<file path="src/rtl/line_fill_pkg.sv">
// Shared types and constants for the line fill/writeback engine.
package line_fill_pkg;

    localparam int LINE_BITS     = 512;
    localparam int WORD_BITS     = 32;
    localparam int ADDR_BITS     = 32;
    localparam int LINE_BYTES    = LINE_BITS / 8;
    localparam int OFFSET_BITS   = 6;
    localparam int BEATS         = LINE_BITS / WORD_BITS;
    localparam int BEAT_IDX_BITS = 4;
    localparam int CNT_BITS      = 5;

    typedef enum logic [1:0] {IDLE, WB, FILL, RESP} state_t;

    // Byte address of word idx within the line at base; wraps modulo 2^ADDR_BITS.
    function automatic logic [ADDR_BITS-1:0] beat_addr(input logic [ADDR_BITS-1:0]     base,
                                                       input logic [BEAT_IDX_BITS-1:0] idx);
        return base + ADDR_BITS'({idx, 2'b00});
    endfunction

endpackage

</file>
<file path="src/rtl/lfe_line_buffer.sv">
// One cache line of storage: parallel load, indexed word write, indexed word read.
module lfe_line_buffer
    import line_fill_pkg::*;
(
    input  logic                     clk,
    input  logic                     rst_n,
    input  logic                     load,
    input  logic [LINE_BITS-1:0]     load_line,
    input  logic                     wr_en,
    input  logic [BEAT_IDX_BITS-1:0] wr_idx,
    input  logic [WORD_BITS-1:0]     wr_word,
    input  logic [BEAT_IDX_BITS-1:0] rd_idx,
    output logic [WORD_BITS-1:0]     rd_word,
    output logic [LINE_BITS-1:0]     line
);

    logic [BEATS-1:0][WORD_BITS-1:0] words;

    always_ff @(posedge clk or negedge rst_n) begin
        if (!rst_n)
            words <= '0;
        else if (load)
            words <= load_line;
        else if (wr_en)
            words[wr_idx] <= wr_word;
    end

    assign rd_word = words[rd_idx];
    assign line    = words;

endmodule

</file>
<file path="src/rtl/line_fill_engine.sv">
// Serialises cache line fills/writebacks into 32-bit memory beats.
// Define LINE_FILL_CWF_EN to issue fills critical-word-first.
module line_fill_engine
    import line_fill_pkg::*;
(
    input  logic                 clk,
    input  logic                 rst_n,
    input  logic                 req_valid,
    output logic                 req_ready,
    input  logic                 req_write,
    input  logic [ADDR_BITS-1:0] req_addr,
    input  logic [LINE_BITS-1:0] req_wdata,
    output logic                 resp_valid,
    output logic [LINE_BITS-1:0] resp_rdata,
    output logic                 mem_valid,
    input  logic                 mem_ready,
    output logic                 mem_we,
    output logic [ADDR_BITS-1:0] mem_addr,
    output logic [WORD_BITS-1:0] mem_wdata,
    input  logic                 mem_rvalid,
    input  logic [WORD_BITS-1:0] mem_rdata
);

    state_t                   state, state_nxt;
    logic                     is_wr;
    logic [ADDR_BITS-1:0]     base;
    logic [BEAT_IDX_BITS-1:0] start, start_nxt, iss_idx, rcv_idx;
    logic [CNT_BITS-1:0]      iss, rcv;
    logic [LINE_BITS-1:0]     rdata_q, line;
    logic [WORD_BITS-1:0]     rd_word;
    logic                     accept, beat_hs, rx;
    logic                     unused_addr_bits;

    assign accept  = req_valid && req_ready;
    assign beat_hs = mem_valid && mem_ready;
    // Stray read data outside a fill is dropped; a fill leaves as the 16th word lands.
    assign rx      = (state == FILL) && mem_rvalid;
    assign iss_idx = start + iss[BEAT_IDX_BITS-1:0];
    assign rcv_idx = start + rcv[BEAT_IDX_BITS-1:0];
    assign unused_addr_bits = ^req_addr[OFFSET_BITS-1:0];

`ifdef LINE_FILL_CWF_EN
    assign start_nxt = req_write ? '0 : req_addr[OFFSET_BITS-1:2];
`else
    assign start_nxt = '0;
`endif

    always_ff @(posedge clk or negedge rst_n) begin
        if (!rst_n)
            state <= IDLE;
        else
            state <= state_nxt;
    end

    always_comb begin
        state_nxt = state;
        case (state)
            IDLE:    if (accept) state_nxt = req_write ? WB : FILL;
            WB:      if (beat_hs && iss == CNT_BITS'(BEATS-1)) state_nxt = RESP;
            FILL:    if (rx && rcv == CNT_BITS'(BEATS-1)) state_nxt = RESP;
            RESP:    state_nxt = IDLE;
            default: state_nxt = IDLE;
        endcase
    end

    always_comb begin
        req_ready  = (state == IDLE);
        resp_valid = (state == RESP);
        resp_rdata = rdata_q;
        mem_valid  = 1'b0;
        mem_we     = 1'b0;
        mem_addr   = '0;
        mem_wdata  = '0;
        case (state)
            WB: begin
                mem_valid = 1'b1;
                mem_we    = 1'b1;
                mem_addr  = beat_addr(base, iss_idx);
                mem_wdata = rd_word;
            end
            FILL: begin
                mem_valid = (iss != CNT_BITS'(BEATS));
                mem_addr  = beat_addr(base, iss_idx);
            end
            // The final word is already in the buffer here; rdata_q keeps it afterwards.
            RESP:    if (!is_wr) resp_rdata = line;
            default: ;
        endcase
    end

    always_ff @(posedge clk or negedge rst_n) begin
        if (!rst_n) begin
            is_wr   <= 1'b0;
            base    <= '0;
            start   <= '0;
            iss     <= '0;
            rcv     <= '0;
            rdata_q <= '0;
        end else begin
            if (accept) begin
                is_wr <= req_write;
                base  <= {req_addr[ADDR_BITS-1:OFFSET_BITS], OFFSET_BITS'(0)};
                start <= start_nxt;
                iss   <= '0;
                rcv   <= '0;
            end else begin
                if (beat_hs) iss <= iss + CNT_BITS'(1);
                if (rx)      rcv <= rcv + CNT_BITS'(1);
            end
            if (state == RESP && !is_wr)
                rdata_q <= line;
        end
    end

    lfe_line_buffer u_buf (
        .clk       (clk),
        .rst_n     (rst_n),
        .load      (accept && req_write),
        .load_line (req_wdata),
        .wr_en     (rx),
        .wr_idx    (rcv_idx),
        .wr_word   (mem_rdata),
        .rd_idx    (iss_idx),
        .rd_word   (rd_word),
        .line      (line)
    );

endmodule

</file>
<file path="config.mk">
export PLATFORM = ihp-sg13g2
export DESIGN_NAME = line_fill_engine
export DESIGN_NICKNAME = d
export VERILOG_FILES = /design/src/rtl/line_fill_pkg.sv /design/src/rtl/lfe_line_buffer.sv /design/src/rtl/line_fill_engine.sv
export SDC_FILE = /design/constraint.sdc
export NUM_CORES = 2
export LEC_CHECK = 0
export BUFFER_PORTS_ARGS = -buffer_cell sg13g2_buf_2
export CAP_MARGIN = 40
export CORE_MARGIN = 18
export CORE_UTILIZATION = 56
export DETAILED_ROUTE_END_ITERATION = 16
export PLACE_DENSITY = 0.83
export SYNTH_ARGS = -nofsm -noshare
export SYNTH_HDL_FRONTEND = slang
export SYNTH_HIERARCHICAL = 1
export SYNTH_SLANG_ARGS = --single-unit
</file>
<file path="constraint.sdc">
create_clock -name clk -period 2 [get_ports clk]
set_clock_uncertainty 0.15 [all_clocks]
set_input_delay 0.2 -clock clk [delete_from_list [all_inputs] [get_ports clk]]
set_output_delay 0.2 -clock clk [all_outputs]
set_load 0.05 [all_outputs]
</file>
Word-level counts from Yosys, hierarchy flattened
Cells that the tools add are included.
- $add $sub $neg: 3
- $lt $le $gt $ge: 3
- equal/unequal tests: 9
- muxes and demuxes: 22
- reduce and logical (&&, ||, !) cells: 15
- operators by type and width (operator ; count):
    $mux W512 ; 4
    $bwmux W512 ; 1
    $bmux W32 S4 ; 1
    $demux W32 S4 ; 1
    $mux W32 ; 4
    $add A32 B6 Y32 ; 1
    $mux W5 ; 4
    $add A5 B1 Y5 const B ; 2
    $eq A5 B4 Y1 const B ; 2
    $lt A4 B5 Y1 const B ; 2
    $logic_and A1 B1 Y1 ; 8
    $mux W2 ; 4
    $pmux W2 S4 ; 1
    $reduce_bool A2 Y1 ; 3
    $ne A5 B5 Y1 const B ; 1
    $eq A2 B2 Y1 const B ; 2
    $ge A4 B1 Y1 const B ; 1
    $ne A2 B1 Y1 const B ; 2
    $reduce_and A3 Y1 ; 1
    $eq A2 B1 Y1 const B ; 1
    $logic_not A2 Y1 ; 1
    $ne A2 B2 Y1 const B ; 1
    $pmux W1 S2 ; 1
    $reduce_or A2 Y1 ; 1
    2 further kinds ; 2
- register bits after elaboration: 1063
- input port bits: 582
- output and inout port bits: 580
- logic and storage cells: 74

Depth between registers and ports, before layout
- depth after elaboration: 7
- depth in mapped cells: 12
- mapped depth without buffers: 7

Cells and area by module
The synthesis kept the hierarchy.
- by module, submodules not included (module ; instances ; cells each ; area an instance (sq um)):
    lfe_line_buffer ; 1 ; 2030 ; 54493.1
    line_fill_engine ; 1 ; 1290 ; 40838.5

Least setup slack after synthesis
No wires, ideal clock.
- path type: reg-to-reg
- start point: register state[0]
- end point: register u_buf.words, in the netlist u_buf/line[114]
- data arrival time: 1514 ps
- slack: 218 ps
- cell stages (with the launch flop): 12
- buffers on the path: 6
- period minus slack after synthesis: 1782 ps
- path through: dfrbpq_1 > buf_16 > nor2_2 > and2_1 > buf_8 > buf_16 > and2_1 > inv_4 > buf_8 > buf_2 > buf_1 > mux2_1
- word-level cells in the longest chain between the ends: 4
- ends and longest elaborated chain (element ; line ; source):
    from (decl) ; line_fill_engine.sv:24 ; state_t state, state_nxt;
    from (signal assigned) ; line_fill_engine.sv:52 ; state <= state_nxt;
    $logic_not A2 Y1 * ; line_fill_engine.sv:67 ; req_ready = (state == IDLE);
    via req_ready ; line_fill_engine.sv:9 ; output logic req_ready,
    $logic_and A1 B1 Y1 * ; line_fill_engine.sv:34 ; assign accept = req_valid && req_ready;
    $logic_and A1 B1 Y1 * ; line_fill_engine.sv:118 ; .load (accept && req_write),
    $mux W512 / $reduce_bool A2 Y1 (equally long branches) ; -- ;
    to (signal assigned) ; lfe_line_buffer.sv:23 ; words <= load_line;
    to (signal, indexed assignment) ; lfe_line_buffer.sv:25 ; words[wr_idx] <= wr_word;
    to (decl) ; lfe_line_buffer.sv:17 ; logic [BEATS-1:0][WORD_BITS-1:0] words;
The timed path passes the listed nets; every way through them passes the cells marked *.
A chain may end at the register's enable or synchronous reset.

Final worst setup path
- start point: register iss[2]
- end point: output mem_wdata[6]
- word-level cells in the longest chain between the ends: 3
- ends and longest elaborated chain (element ; line ; source):
    from (decl) ; line_fill_engine.sv:28 ; logic [CNT_BITS-1:0] iss, rcv;
    from (signal assigned) ; line_fill_engine.sv:107 ; if (beat_hs) iss <= iss + CNT_BITS'(1);
    $bmux W32 S4 ; lfe_line_buffer.sv:28 ; assign rd_word = words[rd_idx];
    $mux W32 (implied by the code) ; lfe_line_buffer.sv:28 ;
    via rd_word[6] ; line_fill_engine.sv:30 ; logic [WORD_BITS-1:0] rd_word;
    $mux W32 ; line_fill_engine.sv:74 ; case (state)
    to (decl) ; line_fill_engine.sv:19 ; output logic [WORD_BITS-1:0] mem_wdata,
The timed path passes the listed nets, and every way through them passes these cells. The select of a mux whose other input is x is not followed.

==> results.md <==
- Result of the run: finished, violations left
- Failing checks: max-fanout violations, negative setup slack
- Endpoint of the most critical setup path: mem_wdata[6]
- Transition at the pin with the smallest max-transition slack: 369 ps
- Overflow left after global routing: 0
- Synth warn: 4
- Reg2Reg Setup Slack: -40 ps
- Worst hold path cell count: 1
- Die Area: 201000 µm²
- Vertical die dimension: 449 µm
- Synth cell types: 39
- Share of final-layout standard cells stronger than drive strength 1: 35.6%
- Number of failing setup endpoints in the final timing report: 32
- Highest ir drop seen on vdd: 0.0207 V
- Post-DR wirelength/cell: 63.4 µm
- Antenna violations before repair: 4
- Combinational Power Share: 43.7%
- Pins over their fanout limit: 1
- Register-to-Register Path Depth: 10
- Global-route wire length before repair: 442000 µm
- Violation count after the first detailed-route iteration: 6403
- Setup repair after global routing missed its margin: yes
- Total internal power: 83.3 mW
- Total core area: 168000 µm²
- Initial Util: 56.6%
- CTS H-Tree Depth: 5
- Die Span X: 449 µm
- WL final: 366000 µm
- Pwr Density: 939 nW/µm²
- CTS Sinks: 1063
- Final period util: 110%
- Critical path arrival: 1860 ps
- Sum of net half-perimeters after detailed placement: 209000 µm
- Number of rows in the core area: 108
- Post-synthesis instance area: 95300 µm²
- RD Place Congestion: 0.649
- Number of global-route vias before repair: 42395
- Number of cells produced by synthesis: 3320
- Sequential share of power: 39.2%
- Final worst setup slack: -206 ps
- Number of tap cells added at floorplan: 0
- Clock insertion delay at the later pin of the skew report: 420 ps
- Startpoint-to-endpoint class of the critical path: reg -> out
- Leading register cell type out of synthesis: sg13g2_dfrbpq_1
- Share of total power consumed by net switching: 33.5%
- Class of the tightest hold or removal check: reg -> reg
- Aggregate negative setup slack: -3480 ps
- Normalized max-slew margin: 85.3%
- Port Buffer Count: 1153
- Final critical-path required period: 2210 ps
- Launch point of the worst path: iss[2]
- Top cell by count, worst path: sg13g2_buf_4
- Power dissipated by switching net loads: 41.9 mW
- Reg-to-reg startpoint: state[1]
- Critical path's slowest cell: sg13g2_mux4_1
- Gr usage total: 20.2%
- Number of flip-flops and latches in the synthesized netlist: 1063
- Worst path required time: 1650 ps
- Mean cell area of the mapped netlist: 28.7 µm²
- Fraction of power consumed by the clock network: 17.0%
- Gate family responsible for the most delay along the worst path: buffers and inverters
- Ratio of routed vias to standard cells: 8.17
- Nature of the critical path startpoint: flop
- Combined buffer and inverter count along the critical path: 5
- I/O pin count: 1162
- Critical path endpoint category: primary output
- Clock edge transition at the registers on the reported setup and hold paths: 30 ps
- Final layout net count: 6354
- End of the worst register-to-register path: u_buf/line[448]
- Number of diodes: 0
- Total DRC errors in the routed layout: 0
- Maximum fanout along the worst path: 6
- Critical path's largest stage delay: 280 ps
- Sequential area share after synthesis: 54.6%
- Fin. Hold Viols: 0
- Count of TritonRoute iterations in the first routing pass: 5
- Post-detailed-route count of antenna-violating nets: 0
- Via total after detailed routing: 47194
- Inserted Clock Buffers: 182
- P&R area growth vs syn: 39.9%
- Final cell utilization of the core: 79.2%
- Clock tree from TritonCTS: done
- Maximum count of clock buffers along a single path: 4
- Maximum capacitance violations: 0
- Lkg Pwr: 4050 nW
- Maximum frequency from static timing analysis: 453 MHz
- Buffer cell driving the clock tree root: sg13g2_buf_16
- Cell depth of the worst setup path: 9
- Slew Limit Fails: 0
- Largest net degree at the start of global routing: 17
- Cell-by-cell trace of the critical path: buf_8 -> buf_16 -> buf_1 -> mux4_1 -> a22oi_1 -> buf_4 -> nand2_1 -> and2_1 -> buf_4
[logic make-up (layout without fill, tap and decap cells)]
logic type | Yosys count | after routing | synth area share, %
XOR/XNOR | 3 | 3 | 0.0457
other | 1 | 2 | 0.00761
AO/OA/AOI/OAI | 83 | 83 | 0.922
flip-flops | 1063 | 1063 | 54.6
AND/OR/NAND/NOR | 150 | 150 | 1.51
multiplexers | 1695 | 1695 | 34.9
buffers and inverters | 325 | 2780 | 7.95
[state kept, by name (all words and copies together) (netlist names)]
signal / count
u_buf/line: 512
is_wr: 1
rcv: 5
iss: 5
base: 26
rdata_q: 512
state: 2
[synth_stat cells, types with 2 or more instances]
library cell,number,area [µm²]
sg13g2_buf_1,67,486
sg13g2_buf_8,90,2120
sg13g2_nand2b_2,4,58.1
sg13g2_a21oi_1,11,99.8
sg13g2_nor3_2,6,98.0
sg13g2_nand2_1,34,247
sg13g2_xnor2_1,2,29.0
sg13g2_nor2_1,7,50.8
sg13g2_buf_2,45,408
sg13g2_mux4_1,128,4880
sg13g2_nor2b_1,3,27.2
sg13g2_dfrbpq_1,1063,52100
sg13g2_and2_1,62,562
sg13g2_buf_4,19,276
sg13g2_a22oi_1,64,694
sg13g2_or3_1,3,38.1
sg13g2_mux2_1,1564,28400
sg13g2_nand3b_1,4,50.8
sg13g2_nor2_2,10,109
sg13g2_o21ai_1,5,45.4
sg13g2_buf_16,93,4220
sg13g2_inv_1,10,54.4
sg13g2_nor3_1,2,18.1
sg13g2_nand3_1,6,54.4
sg13g2_a21o_1,2,25.4
sg13g2_mux2_2,3,59.9
[area by class of cell]
cell class                      count  area [µm²]
Sequential cell                  1063       52100
Clock buffer                      187        8480
Fill cell                        4404       34900
Inverter                           11        67.1
Timing Repair Buffer             2581       36500
Clock inverter                      1        5.44
Multi-Input combinational cell   1931       36300
Tie cell                            2        14.5
[power by group through the flow]
stage / combinational (mW) / sequential, mW / clock, mW
after global routing: 55.9 / 49.4 / 21.8
after CTS: 44.0 / 47.4 / 20.2
after detailed placement: 39.1 / 47.5 / 0
after floorplan: 29.1 / 45.6 / 0
after global placement: 38.7 / 47.2 / 0
final: 54.7 / 49.1 / 21.3
[layout by cell type (no fill, tap or decap), types with 3 or more instances in the layout]
master / n
sg13g2_mux2_1: 1268
sg13g2_dfrbpq_1: 1059
sg13g2_buf_2: 801
sg13g2_dlygate4sd3_1: 580
sg13g2_buf_8: 547
sg13g2_buf_1: 489
sg13g2_mux2_2: 299
sg13g2_buf_16: 216
sg13g2_buf_4: 135
sg13g2_mux4_1: 128
sg13g2_a22oi_1: 64
sg13g2_and2_1: 42
sg13g2_nand2_1: 30
sg13g2_and2_2: 21
sg13g2_a21oi_1: 11
sg13g2_inv_1: 10
sg13g2_nor2_2: 10
sg13g2_nor2_1: 7
sg13g2_nand3_1: 6
sg13g2_nor3_2: 6
sg13g2_o21ai_1: 5
sg13g2_nand2_2: 5
sg13g2_nand2b_2: 4
sg13g2_nand3b_1: 4
sg13g2_dfrbpq_2: 4
sg13g2_or3_1: 3
[per-stage QoR]
stage          instance area (µm²)  total power [mW]  setup WS, ps  hold WS, ps  instances
6_report                    133000               125          -206          169       5776
5_1_grt                     133000               127          -384         89.5       5776
4_1_cts                     127000               112          -273         85.2       5655
3_5_place_dp                105000              86.6          39.4          159       4859
3_3_place_gp                105000              85.9          61.0          158       4859
2_1_floorplan                95300              74.8           218          147       3321
[repair_timing]
| action | in CTS | in global routing |
|---|---|---|
| pin swaps | 41 | 28 |
| setup buffers | 28 | 121 |
| hold endpoints to repair | 553 | 0 |
| gates resized for setup | 647 | 921 |
| hold buffers | 580 | 0 |
| setup endpoints to repair | 547 | 737 |
[worst min path at each step]
stage	endpoint	from	slack, ps
final	base[30]	base[30]	170
after global routing	base[30]	req_addr[30]	90
after CTS	u_buf/line[292]	req_wdata[292]	90
after detailed placement	base[19]	base[19]	160
after global placement	base[25]	base[25]	160
after floorplan	base[10]	rst_n	150
[routing by layer]
metal	track usage [%]	vias to the layer above	wire length (µm)
Metal5	0.246	-	1440
Metal3	30.8	4662	150000
Metal4	3.24	128	47100
Metal2	48.4	24319	168000
Metal1	-	18085	-
Power figures use the tool's default switching activity.
